--- src/rtl/regfile_arbiter.sv ---
// regfile_arbiter: DEPTH x WIDTH register file shared by two requesters.
// A round-robin arbiter grants at most one request per cycle. Writes commit
// at the accepting edge; reads return one cycle later on the response port.
module regfile_arbiter #(
  parameter int WIDTH = 8,
  parameter int DEPTH = 4,
  parameter int AW    = 2
) (
  input  logic             CLK,
  input  logic             ASYNCRESET,
  input  logic             req0_valid,
  input  logic             req0_we,
  input  logic [AW-1:0]    req0_addr,
  input  logic [WIDTH-1:0] req0_wdata,
  output logic             req0_ready,
  input  logic             req1_valid,
  input  logic             req1_we,
  input  logic [AW-1:0]    req1_addr,
  input  logic [WIDTH-1:0] req1_wdata,
  output logic             req1_ready,
  output logic             rsp_valid,
  output logic             rsp_id,
  output logic [WIDTH-1:0] rsp_data
);

  logic [WIDTH-1:0] r_mem [DEPTH];
  logic             r_prio;
  logic             r_rsp_valid;
  logic             r_rsp_id;
  logic [WIDTH-1:0] r_rsp_data;

  logic             w_grant0;
  logic             w_grant1;
  logic             w_hs;
  logic             w_sel_id;
  logic             w_sel_we;
  logic [AW-1:0]    w_sel_addr;
  logic [WIDTH-1:0] w_sel_wdata;
  logic             w_rd;
  logic             w_wr;

  // Arbitration: a lone requester always wins; on contention prio picks.
  always_comb begin
    w_grant0 = 1'b0;
    w_grant1 = 1'b0;
    if (req0_valid && req1_valid) begin
      w_grant0 = ~r_prio;
      w_grant1 = r_prio;
    end else begin
      w_grant0 = req0_valid;
      w_grant1 = req1_valid;
    end
  end

  // Select the granted request's fields and classify the handshake.
  always_comb begin
    w_hs        = w_grant0 | w_grant1;
    w_sel_id    = w_grant1;
    w_sel_we    = 1'b0;
    w_sel_addr  = '0;
    w_sel_wdata = '0;
    if (w_grant1) begin
      w_sel_we    = req1_we;
      w_sel_addr  = req1_addr;
      w_sel_wdata = req1_wdata;
    end else begin
      w_sel_we    = req0_we;
      w_sel_addr  = req0_addr;
      w_sel_wdata = req0_wdata;
    end
    w_rd = w_hs & ~w_sel_we;
    w_wr = w_hs & w_sel_we;
  end

  // Ready is the grant, forced low while reset is held.
  assign req0_ready = w_grant0 & ~ASYNCRESET;
  assign req1_ready = w_grant1 & ~ASYNCRESET;

  // Round-robin pointer: after a handshake the other requester gets priority.
  always_ff @(posedge CLK or posedge ASYNCRESET) begin
    if (ASYNCRESET) begin
      r_prio <= 1'b0;
    end else if (w_hs) begin
      r_prio <= ~w_sel_id;
    end else begin
      r_prio <= r_prio;
    end
  end

  // Storage: cleared by reset, written by the granted write request.
  always_ff @(posedge CLK or posedge ASYNCRESET) begin
    if (ASYNCRESET) begin
      for (int i = 0; i < DEPTH; i++) begin
        r_mem[i] <= '0;
      end
    end else if (w_wr) begin
      r_mem[w_sel_addr] <= w_sel_wdata;
    end else begin
      r_mem <= r_mem;
    end
  end

  // Read response: valid one cycle after an accepted read; id/data hold otherwise.
  always_ff @(posedge CLK or posedge ASYNCRESET) begin
    if (ASYNCRESET) begin
      r_rsp_valid <= 1'b0;
      r_rsp_id    <= 1'b0;
      r_rsp_data  <= '0;
    end else if (w_rd) begin
      r_rsp_valid <= 1'b1;
      r_rsp_id    <= w_sel_id;
      r_rsp_data  <= r_mem[w_sel_addr];
    end else begin
      r_rsp_valid <= 1'b0;
      r_rsp_id    <= r_rsp_id;
      r_rsp_data  <= r_rsp_data;
    end
  end

  assign rsp_valid = r_rsp_valid;
  assign rsp_id    = r_rsp_id;
  assign rsp_data  = r_rsp_data;

endmodule

--- config.mk ---
export PLATFORM = ihp-sg13g2
export DESIGN_NAME = regfile_arbiter
export DESIGN_NICKNAME = d
export VERILOG_FILES = /design/src/rtl/regfile_arbiter.sv
export SDC_FILE = /design/constraint.sdc
export NUM_CORES = 1
export LEC_CHECK = 0
export ABC_AREA = 1
export BUFFER_PORTS_ARGS = -buffer_cell sg13g2_buf_4
export CELL_PAD_IN_SITES_DETAIL_PLACEMENT = 1
export CELL_PAD_IN_SITES_GLOBAL_PLACEMENT = 2
export CORE_MARGIN = 20
export CORE_UTILIZATION = 30
export CTS_CLUSTER_DIAMETER = 40
export DETAILED_ROUTE_END_ITERATION = 7
export PLACE_DENSITY_LB_ADDON = 0.15
export SYNTH_ARGS = -nofsm -noshare
export SYNTH_HDL_FRONTEND = slang
export SYNTH_SLANG_ARGS = --single-unit
--- constraint.sdc ---
create_clock -name CLK -period 1.5 [get_ports CLK]
set_clock_uncertainty 0.2 [all_clocks]
set_input_delay 0.225 -clock CLK [delete_from_list [all_inputs] [get_ports CLK]]
set_output_delay 0.225 -clock CLK [all_outputs]
set_load 0.005 [all_outputs]
**Word level (Yosys, flattened, before mapping)**

Cells that the tools add are included.

- Register bits: 43
- Bits of input ports: 26
- Word-level logic and storage cells: 34

- Magnitude comparators: 2
- Mux-type cells: 12
- Bitwise operators: 10
- Reduce and logical (&&, ||, !) cells: 2

Operators by type and width:

| kind | count |
|---|---|
| 32-bit bitwise mux | 1 |
| 8-bit two-way mux | 4 |
| 8-bit binary-select mux with 2-bit select | 1 |
| 8-bit demux with 2-bit select | 1 |
| 1-bit AND | 4 |
| 1-bit two-way mux | 4 |
| 1-bit inverter | 4 |
| 3-bit greater-or-equal comparator (second input constant) | 1 |
| 3-bit by 1-bit less-than comparator with 1-bit output (second input constant) | 1 |
| 2-bit inverter with 3-bit output | 1 |
| 1-bit logical AND | 2 |
| 2-bit two-way mux | 1 |
| 1-bit bitwise OR | 1 |

**Longest topological paths before layout**

Gate-level depths: netlist of the first run.

- Depth in word-level cells: 9
- Depth in mapped cells: 11
- Depth with buffers taken out: 10

**Worst setup path after synthesis of the first run**

No wires, ideal clock.

- Kind: input to register
- Start point: input req0_valid
- End point: register r_mem[7] (netlist bit)
- Arrival time: 0.948 ns
- Slack: 0.222 ns
- Cell stages on the path: 9
- Path buffers: 2
- Cells stage by stage: inv_2 nand2_1 nand3_1 nand2_2 buf_4 nor2_2 nand2_2 buf_4 o21ai_1

- Word-level cells in the longest chain between the ends: 9
- Elaborated cells on any way between the ends: 15
- Those cells by class: order compare (2); mux (8); bitwise (3); reduce/logical (2)

Ends and longest elaborated chain:

| what | line | source |
|---|---|---|
| from (decl) | 11 | `input logic req0_valid,` |
| 1-bit logical AND | 46 | `if (req0_valid && req1_valid) begin` |
| 1-bit two-way mux | 46 |  |
| 2-bit two-way mux | 62 | `if (w_grant1) begin` |
| 2-bit inverter with 3-bit output (not written as such) | 97 | `r_mem[w_sel_addr] <= w_sel_wdata;` |
| 3-bit greater-or-equal comparator (not written as such) or 3-bit by 1-bit less-than comparator with 1-bit output (tied branches) | 97 |  |
| 1-bit logical AND (not written as such) | 97 |  |
| 8-bit two-way mux (not written as such) | 97 |  |
| 8-bit demux with 2-bit select | 97 |  |
| 32-bit bitwise mux | 97 |  |
| to (signal, indexed assignment) | 97 |  |
| to (signal assigned) | 99 | `r_mem <= r_mem;` |
| to (decl) | 26 | `logic [WIDTH-1:0] r_mem [DEPTH];` |

Several ways; a longest one is shown, not always the timed one.
A chain may end at the register's enable or synchronous reset.

**Worst setup path in the final report of the first run**

- Start point: register r_prio
- End point: output req1_ready

- Word-level cells in the longest chain between the ends: 2

Ends and longest elaborated chain:

| what | line | source |
|---|---|---|
| from (decl) | 27 | `logic r_prio;` |
| from (signal assigned) | 84 | `r_prio <= ~w_sel_id;` |
| from (signal assigned) | 86 | `r_prio <= r_prio;` |
| 1-bit two-way mux | 46 |  |
| 1-bit AND | 77 | `assign req1_ready = w_grant1 & ~ASYNCRESET;` |
| to (decl) | 20 | `output logic req1_ready,` |

No other way between the ends.

==> impl_metrics.py, run 1 <==
metrics = {
    "floorplan": {
        "n_tap_cell": 0,
        "start_util_pct": 31.5,
        "num_io_pins": 38,
        "rows": 29,
        "fp.dieH_microns": 154,
        "core_area_sq_mm": 0.0125,
        "die_w_microns": 154,
        "die_area_sq_mm": 0.0238,
    },
    "clock_tree": {
        "clockBufferDepth": 2,
        "clkSlewWorstSetupHoldPaths_ps": 50,
        "cts.sinks": 43,
        "cts_tree": "done",
        "numCtsBuffers": 9,
        "root_buffer": "buf_4",
        "clk_latency_ps": 230,
        "htree_levels": 3,
    },
    "hold_path": {
        "min_path_type": "in -> reg",
    },
    "timing": {
        "hold_violations": 0,
        "setup_violations": 0,
        "tns_ps": 0,
        "period_share_pct": 92.9,
        "slew_viol_final": 0,
        "worst_pin_slew_ps": 285,
        "drv_fanout": 0,
        "grt_setup_unrepaired": "no",
        "slew_headroom_pct": 88.6,
        "max_freq_mhz": 718,
        "timing.final.crit_period_ps": 1390,
    },
    "detailed_routing": {
        "drtAntennaViolNets": 0,
        "remaining_drc_errors": 0,
        "routed_wl_microns": 7590,
        "vias_per_cell": 5.46,
        "firstDrtPassIters": 4,
        "drt_iter0_drc": 36,
        "wl_per_cell_microns": 23.6,
        "vias": 1757,
    },
    "setup_path": {
        "cp_data_arrival_time_ps": 970,
        "cpLargestDelayFamily": "buffers and inverters",
        "cp_slowest_cell": "dfrbpq_2",
        "end_kind": "output pin",
        "worst-path-buf-inv": 4,
        "cp.required_ps": 1070,
        "critPathKind": "reg -> out",
        "cp_slowest_stage_delay_ps": 200,
        "critical_path.cell_chain": "inv_2 -> nand2_2 -> nand2_2 -> buf_4 -> buf_2 -> nor2_1 -> buf_4",
        "critPathLaunchType": "register",
        "worstPathMaxFanout": 8,
    },
    "grt": {
        "grt_pass1_wl_microns": 11800,
        "grt_remaining_overflow": 0,
        "grt_pass1_vias": 1909,
        "grt_antenna_before_repair": 0,
        "grt_start_max_net_pins": 9,
        "grtUsageTotal_pct": 4.54,
    },
    "place": {
        "place_congestion": 0.497,
        "dp_hpwl_microns": 6140,
        "placed_area_sq_mm": 0.00462,
        "portBuffers": 37,
    },
    "finish": {
        "antennaDiodeCount": 0,
        "final_cell_mix": "buf_4, nand2_1, dfrbpq_1, o21ai_1, nand3_1",
        "drive_gt1_share_pct": 26.1,
        "nNetsFinal": 345,
        "final_area_sq_mm": 0.00482,
        "final_common_cell": "buf_4",
        "area_growth_pct": 22.8,
    },
    "synth": {
        "syn_inst": 249,
        "postSynthAreaPerCell_sq_um": 15.8,
        "syn-num-nets": 275,
        "yosys_register_bits": 43,
        "synth_warnings": 1,
        "yosysTopAreaCell": "dfrbpq_1",
        "yosys.area.top_type_share_pct": 53.7,
        "yosysSeqAreaShare_pct": 53.7,
        "synth_cell_types": 18,
        "synthTopCellsByArea": "dfrbpq_1, o21ai_1, nand2_1",
        "syn_area_sq_mm": 0.00392,
    },
    "power_and_ir_drop": {
        "power_density_mw_per_mm2": 687,
        "leakage_nw": 478,
        "ir_drop_uv": 7430,
    },
    "run": {
        "maxCapViolCount": 0,
    },
    "outcome": {
        "status": "complete, no violations",
    },
}
[per-layer routing]
| layer | routed length (microns) | track usage (%) | up-vias |
|---|---|---|---|
| Metal1 | - | - | 993 |
| Metal2 | 3720 | 9.82 | 756 |
| Metal3 | 3820 | 8.44 | 8 |
| Metal4 | 54 | 0 | 0 |
| Metal5 | 0 | 0 | - |
[report_power, final]
part | internal (mW) | switching (mW)
combinational | 0.356 | 0.292
clock | 0.230 | 0.262
sequential | 2.05 | 0.121
[cells in the mapped netlist (all sizes together)]
master	n
a21oi	2
buf	9
dfrbpq	43
inv	9
nand2	58
nand2b	20
nand3	28
nor2	14
nor2b	24
nor3	1
o21ai	41
[per-stage QoR]
stage	setup slack [ps]	utilization, %	power [mW]	std cells	hold WS (ps)
finish	107	38.6	3.31	322	33.5
global placement	78.4	37.1	2.83	306	74.9
CTS	12.6	38.5	3.35	321	20.2
global route	8.15	38.6	3.49	322	24.8
detailed placement	41.9	37.1	2.85	306	78.7
floorplan	117	-	2.57	249	65.6
[timing repair]
item	CTS	global route
hold buffers	1	0
hold endpoints to repair	1	0
setup buffers	0	1
resized for setup	0	2
endpoints found under the setup margin	0	1
[cell families (layout without fill, tap and decap cells)]
group	after synthesis	in the layout	synth area share (%)
buffers and inverters	18	91	4.39
AOI/OAI and AO/OA	43	43	10.1
DFF	43	43	53.7
and+or+nand+nor	145	145	31.9
[sequential cells by signal, indices dropped and copies added, names as in the netlist]
register	flops
r_mem	32
rsp_data	8
r_prio	1
rsp_id	1
rsp_valid	1
[worst reg2reg max path: stages (launching register included)]
cell and delay, ps:
dfrbpq_2 200, inv_2 40, nand2_2 40, nand2_2 70, buf_4 90, nand2b_2 40, nand2_1 60, nor2_2 140
nand2_2 130, buf_4 120, o21ai_1 100
[area by class of cell]
class                      instances  area [sq um]
clock buffer                       9           131
fill                             895          7650
clock inverter                     5          27.2
multi-input combinational        188          1650
sequential                        43          2110
inverter                           9          54.4
timing repair buffer              68           853
[path summary, 6_finish.rpt]
kind	startpoint	to	slack (ps)	cells past startpoint
worst max-delay path	r_prio	req1_ready	110	7
worst min-delay path	req1_we	rsp_id	30	3
worst max register to register	r_prio	r_mem[25]	140	10
worst min register to register	r_mem[17]	r_mem[17]	90	2
max in group asynchronous	ASYNCRESET	rsp_data[5]	680	4
min in group asynchronous	ASYNCRESET	r_prio	50	2
(Power assumes the default switching activity.)
==> run 2: changes to the inputs <==
- CORE_MARGIN: 20 -> 25
==> run 2 against run 1 <==
Against the previous run: setup slack better by 29 ps; utilization shrank 0.31 points; sequential power about the same; largest cell class unchanged.
==> impl_metrics.py, run 2 (same netlist as run 1, synthesis figures left out) <==
metrics = {
    "outcome": {
        "status": "complete, no violations",
    },
    "power_and_ir_drop": {
        "power_frac_clock_pct": 14.7,
        "p_sw_share_pct": 20.4,
        "leakage_nw": 478,
        "p_int_mw": 2.63,
        "seq_power_share_pct": 65.8,
        "power_density_mw_per_mm2": 691,
        "switchingPower_mw": 0.673,
        "ir_drop_uv": 5900,
        "power.share.combinational_pct": 19.5,
    },
    "clock_tree": {
        "numCtsBuffers": 9,
        "clk_latency_ps": 230,
        "clkSlewWorstSetupHoldPaths_ps": 50,
        "cts.sinks": 43,
        "htree_levels": 3,
        "root_buffer": "buf_4",
        "clockBufferDepth": 2,
        "cts_tree": "done",
    },
    "detailed_routing": {
        "drtAntennaViolNets": 0,
        "drt_iter0_drc": 71,
        "vias": 1732,
        "wl_metal4_microns": 7,
        "wl_metal2_microns": 3850,
        "wl_metal3_microns": 3900,
        "wl_per_cell_microns": 24.1,
        "firstDrtPassIters": 4,
        "remaining_drc_errors": 0,
        "vias_per_cell": 5.38,
        "routed_wl_microns": 7760,
    },
    "floorplan": {
        "num_io_pins": 38,
        "die_area_sq_mm": 0.0270,
        "fp.dieH_microns": 164,
        "core_area_sq_mm": 0.0125,
        "start_util_pct": 31.5,
        "rows": 29,
        "die_w_microns": 164,
        "n_tap_cell": 0,
    },
    "timing": {
        "slew_viol_final": 0,
        "timing.final.crit_period_ps": 1360,
        "tns_ps": 0,
        "drv_fanout": 0,
        "grt_setup_unrepaired": "no",
        "hold_violations": 0,
        "worst_pin_slew_ps": 302,
        "period_share_pct": 90.9,
        "max_freq_mhz": 733,
        "setup_violations": 0,
        "slew_headroom_pct": 88.0,
    },
    "setup_path": {
        "cp.required_ps": 1400,
        "end_kind": "register",
        "r2r-end": "r_mem[6]",
        "critPathKind": "reg -> reg",
        "worstPathMaxFanout": 6,
        "cp_data_arrival_time_ps": 1270,
        "reg2regPathDepth": 7,
        "timing.rr.start": "r_prio",
        "critPathLaunchType": "register",
        "reg2reg_slack_ps": 140,
    },
    "finish": {
        "area_growth_pct": 21.8,
        "largest_reg_flops": 32,
        "final_util_pct": 38.3,
        "drive_gt1_share_pct": 25.5,
        "final_common_cell": "buf_4",
        "antennaDiodeCount": 0,
        "nNetsFinal": 345,
        "top_register": "r_mem",
        "nFillCells": 900,
        "final_cell_mix": "buf_4, nand2_1, dfrbpq_1, o21ai_1, nand3_1",
    },
    "hold_path": {
        "min_path_type": "in -> reg",
        "hp-start": "req1_we",
        "hold-path-endpoint": "rsp_id",
        "min_path_cells": 3,
    },
    "place": {
        "place_congestion": 0.497,
        "portBuffers": 37,
        "dp_hpwl_microns": 6320,
    },
    "run": {
        "maxCapViolCount": 0,
    },
    "grt": {
        "grt_pass1_vias": 2001,
        "grt_antenna_before_repair": 0,
        "grt_pass1_wl_microns": 12900,
        "grt_remaining_overflow": 0,
        "grt_start_max_net_pins": 9,
        "grtUsageTotal_pct": 4.36,
    },
}
[run 2: area by class of cell]
type / count / area, sq um / share of cell area (%)
clock inverters: 5 / 27.2 / 0.569
multi-input cells: 188 / 1650 / 34.5
clock buffers: 9 / 131 / 2.73
flip-flops and latches: 43 / 2110 / 44.1
repair buffers: 68 / 813 / 17.0
inverters: 9 / 54.4 / 1.14
[run 2: critical path: stages, from the launching register on]
cell and delay, ps:
dfrbpq_1 200, inv_2 40, nand2_2 50, nand2_2 90, buf_2 120, buf_1 120
o21ai_1 280, o21ai_1 120
[run 2: routing by layer]
| metal | GRT usage, % | part of all wire (%) |
|---|---|---|
| Metal4 | 0 | 0.090 |
| Metal3 | 7.73 | 50 |
| Metal5 | 0 | 0 |
| Metal2 | 9.90 | 50 |
[run 2: metrics by stage]
| step | worst slack (ps) | hold WS [ps] | cell area, sq um | power, mW | instances |
|---|---|---|---|---|---|
| floorplan | 117 | 65.6 | 3920 | 2.57 | 249 |
| global placement | 75.3 | 75.8 | 4580 | 2.83 | 305 |
| detailed placement | 31.3 | 79.5 | 4580 | 2.84 | 305 |
| CTS | 114 | 24.0 | 4760 | 3.35 | 320 |
| global route | 1.35 | 26.1 | 4780 | 3.52 | 322 |
| finish | 136 | 41.0 | 4780 | 3.30 | 322 |
[run 2: how the worst max path moves through the flow]
stage | from | to | slack, ps
after CTS | r_prio | r_mem[6] | 110
final | r_prio | r_mem[6] | 140
after global routing | r_prio | r_mem[22] | 1
after detailed placement | req0_valid | r_mem[13] | 30
after floorplan | ASYNCRESET | r_mem[0] | 120
after global placement | req0_valid | r_mem[13] | 80
[run 2: repair_timing]
action / in CTS / in global routing
gates resized for setup: 0 / 1
endpoints found under the setup margin: 0 / 9
hold buffers: 1 / 0
setup buffers: 0 / 2
hold endpoints to repair: 1 / 0
[run 2: power by group through the flow]
stage | registers (mW) | logic (mW) | clock network, mW
6_report | 2.17 | 0.643 | 0.485
5_1_grt | 2.21 | 0.745 | 0.563
4_1_cts | 2.18 | 0.657 | 0.510
3_5_place_dp | 2.19 | 0.650 | 0
3_3_place_gp | 2.19 | 0.638 | 0
2_1_floorplan | 2.15 | 0.411 | 0
==> run 3: changes to the inputs <==
- clock period: 1.5 -> 1.1 ns (I/O delays scaled with it)
==> run 3 against run 2 <==
Against the previous run: the run now ends with negative setup slack unresolved; setup slack got worse by 380 ps; sequential power rose by 36%; combinational power is 66% higher; clock-buffer cell count is 2 higher; sequential share of layout area down 5.7 points; non-clock buffer count increased by 40; worst hold slack lost 18 ps; register-to-register slack worse by 380 ps; global-route usage rose by 0.18 points; power rose by 44%; critical path type unchanged.
==> impl_metrics.py, run 3 (same netlist as run 1, synthesis figures left out) <==
metrics = {
    "detailed_routing": {
        "wl_metal3_microns": 4180,
        "drt_iter0_drc": 72,
        "vias_per_cell": 5.20,
        "wl_per_cell_microns": 23.3,
        "drtAntennaViolNets": 0,
        "wl_metal2_microns": 4250,
        "firstDrtPassIters": 4,
        "routed_wl_microns": 8490,
        "remaining_drc_errors": 0,
        "wl_metal4_microns": 32,
        "vias": 1894,
    },
    "power_and_ir_drop": {
        "leakage_nw": 441,
        "seq_power_share_pct": 62.5,
        "p_sw_share_pct": 20.9,
        "power_density_mw_per_mm2": 862,
        "p_int_mw": 3.75,
        "switchingPower_mw": 0.990,
        "power.share.combinational_pct": 22.6,
        "power_frac_clock_pct": 14.9,
        "ir_drop_uv": 10100,
    },
    "timing": {
        "worst_pin_slew_ps": 255,
        "slew_headroom_pct": 89.8,
        "timing.final.crit_period_ps": 1340,
        "slew_viol_final": 0,
        "drv_fanout": 0,
        "setup_violations": 42,
        "max_freq_mhz": 747,
        "period_share_pct": 122,
        "grt_setup_unrepaired": "yes",
        "fin_ws_ps": -239,
        "hold_violations": 0,
    },
    "clock_tree": {
        "root_buffer": "buf_4",
        "cts_tree": "done",
        "clockBufferDepth": 2,
        "clk_latency_ps": 240,
        "numCtsBuffers": 9,
        "htree_levels": 3,
        "cts.sinks": 43,
        "clkSlewWorstSetupHoldPaths_ps": 50,
    },
    "setup_path": {
        "critPathKind": "reg -> reg",
        "cp_data_arrival_time_ps": 1240,
        "end_kind": "register",
        "critPathLaunchType": "register",
        "cp.required_ps": 1000,
        "worstPathMaxFanout": 8,
    },
    "finish": {
        "largest_reg_flops": 32,
        "antennaDiodeCount": 0,
        "area_growth_pct": 40.1,
        "final_cell_mix": "buf_4, dfrbpq_1, o21ai_1, nand2_1, buf_1",
        "drive_gt1_share_pct": 34.6,
        "final_common_cell": "buf_4",
        "instances_no_fill": 364,
        "nNetsFinal": 385,
        "top_register": "r_mem",
        "final_util_pct": 44.1,
    },
    "grt": {
        "grt_start_max_net_pins": 9,
        "grt_pass1_vias": 2158,
        "grt_remaining_overflow": 0,
        "grtUsageTotal_pct": 4.54,
        "grt_antenna_before_repair": 0,
        "grt_pass1_wl_microns": 13400,
    },
    "place": {
        "dp.cells": 328,
        "place_congestion": 0.492,
        "dp_hpwl_microns": 6530,
        "portBuffers": 37,
    },
    "floorplan": {
        "core_area_sq_mm": 0.0125,
        "rows": 29,
        "n_tap_cell": 0,
        "fp.dieH_microns": 164,
        "die_w_microns": 164,
        "die_area_sq_mm": 0.0270,
        "start_util_pct": 31.5,
        "num_io_pins": 38,
    },
    "hold_path": {
        "min_path_type": "in -> async",
    },
    "outcome": {
        "violations": "negative setup slack",
        "status": "complete, but fails checks",
    },
    "run": {
        "maxCapViolCount": 0,
    },
}
-- run 3: cell count changes in the layout (fill, tap and decap cells not counted), moves of 2 or more --
cell,previous run,this run
buf_2,11,13
inv_4,0,2
nand2_1,46,36
inv_1,11,9
buf_1,16,32
nor2_2,4,7
nor2_1,10,7
nand2_2,12,22
buf_8,0,18
buf_4,49,55
-- run 3: per-layer routing --
layer | global-route usage (%) | part of all wire [%] | vias up
Metal4 | 0 | 0.38 | 3
Metal3 | 8.33 | 49 | 9
Metal5 | 0 | 0.28 | -
Metal1 | - | - | 1077
Metal2 | 9.95 | 50 | 805
-- run 3: power by group through the flow --
stage / Combinational, mW / Clock (mW) / Sequential, mW
floorplan: 0.576 / 0 / 2.94
global placement: 0.949 / 0 / 2.98
detailed placement: 0.970 / 0 / 2.99
CTS: 1.03 / 0.741 / 2.97
global route: 1.21 / 0.806 / 3.01
finish: 1.07 / 0.706 / 2.96
-- run 3: timing repair --
action                                  CTS  global route
setup buffers                             9            12
pin swaps                                13            15
hold endpoints to repair                  1             0
cloned                                    0             0
endpoints found under the setup margin   42            43
hold buffers                              1             0
gates resized for setup                  21            20
-- run 3: critical path, cell delays in order, from the launching register on --
cell and delay, ps:
dfrbpq_2 200, inv_2 30, nand2_2 40, nand2_2 110
nand2b_2 70, nand2_2 60, nor2_2 120, buf_1 110
nand2_2 60, buf_4 100, o21ai_1 100
-- run 3: area by class of cell --
type / instances / area [sq um]
clock buffers: 11 / 145
repair buffers: 108 / 1440
multi-input cells: 188 / 1710
fillers: 890 / 6970
inverters: 9 / 65.3
flip-flops and latches: 43 / 2110
clock inverters: 5 / 27.2
-- run 3: worst paths after layout --
check | startpoint | end | slack [ps] | cells after the start
worst max-delay path | r_prio | r_mem[3] | -240 | 10
worst min-delay path | ASYNCRESET | r_prio | 20 | 2
worst max register to register | r_prio | r_mem[3] | -240 | 10
worst min register to register | r_mem[19] | r_mem[19] | 90 | 2
max in group asynchronous | ASYNCRESET | r_mem[13] | 420 | 4
min in group CLK | req1_wdata[7] | r_mem[7] | 50 | 4
-- run 3: per-stage QoR --
| step | area [sq um] | total power [mW] | setup slack [ps] | setup TNS (ps) | hold WS (ps) |
|---|---|---|---|---|---|
| after CTS | 5300 | 4.74 | -214 | -7430 | 18.6 |
| after floorplan | 3970 | 3.51 | -135 | -4220 | 64.8 |
| after global routing | 5500 | 5.02 | -335 | -12230 | 15.7 |
| after global placement | 4920 | 3.93 | -238 | -8100 | 75.5 |
| after detailed placement | 4920 | 3.96 | -249 | -8810 | 78.5 |
| final | 5500 | 4.74 | -239 | -8190 | 23.4 |
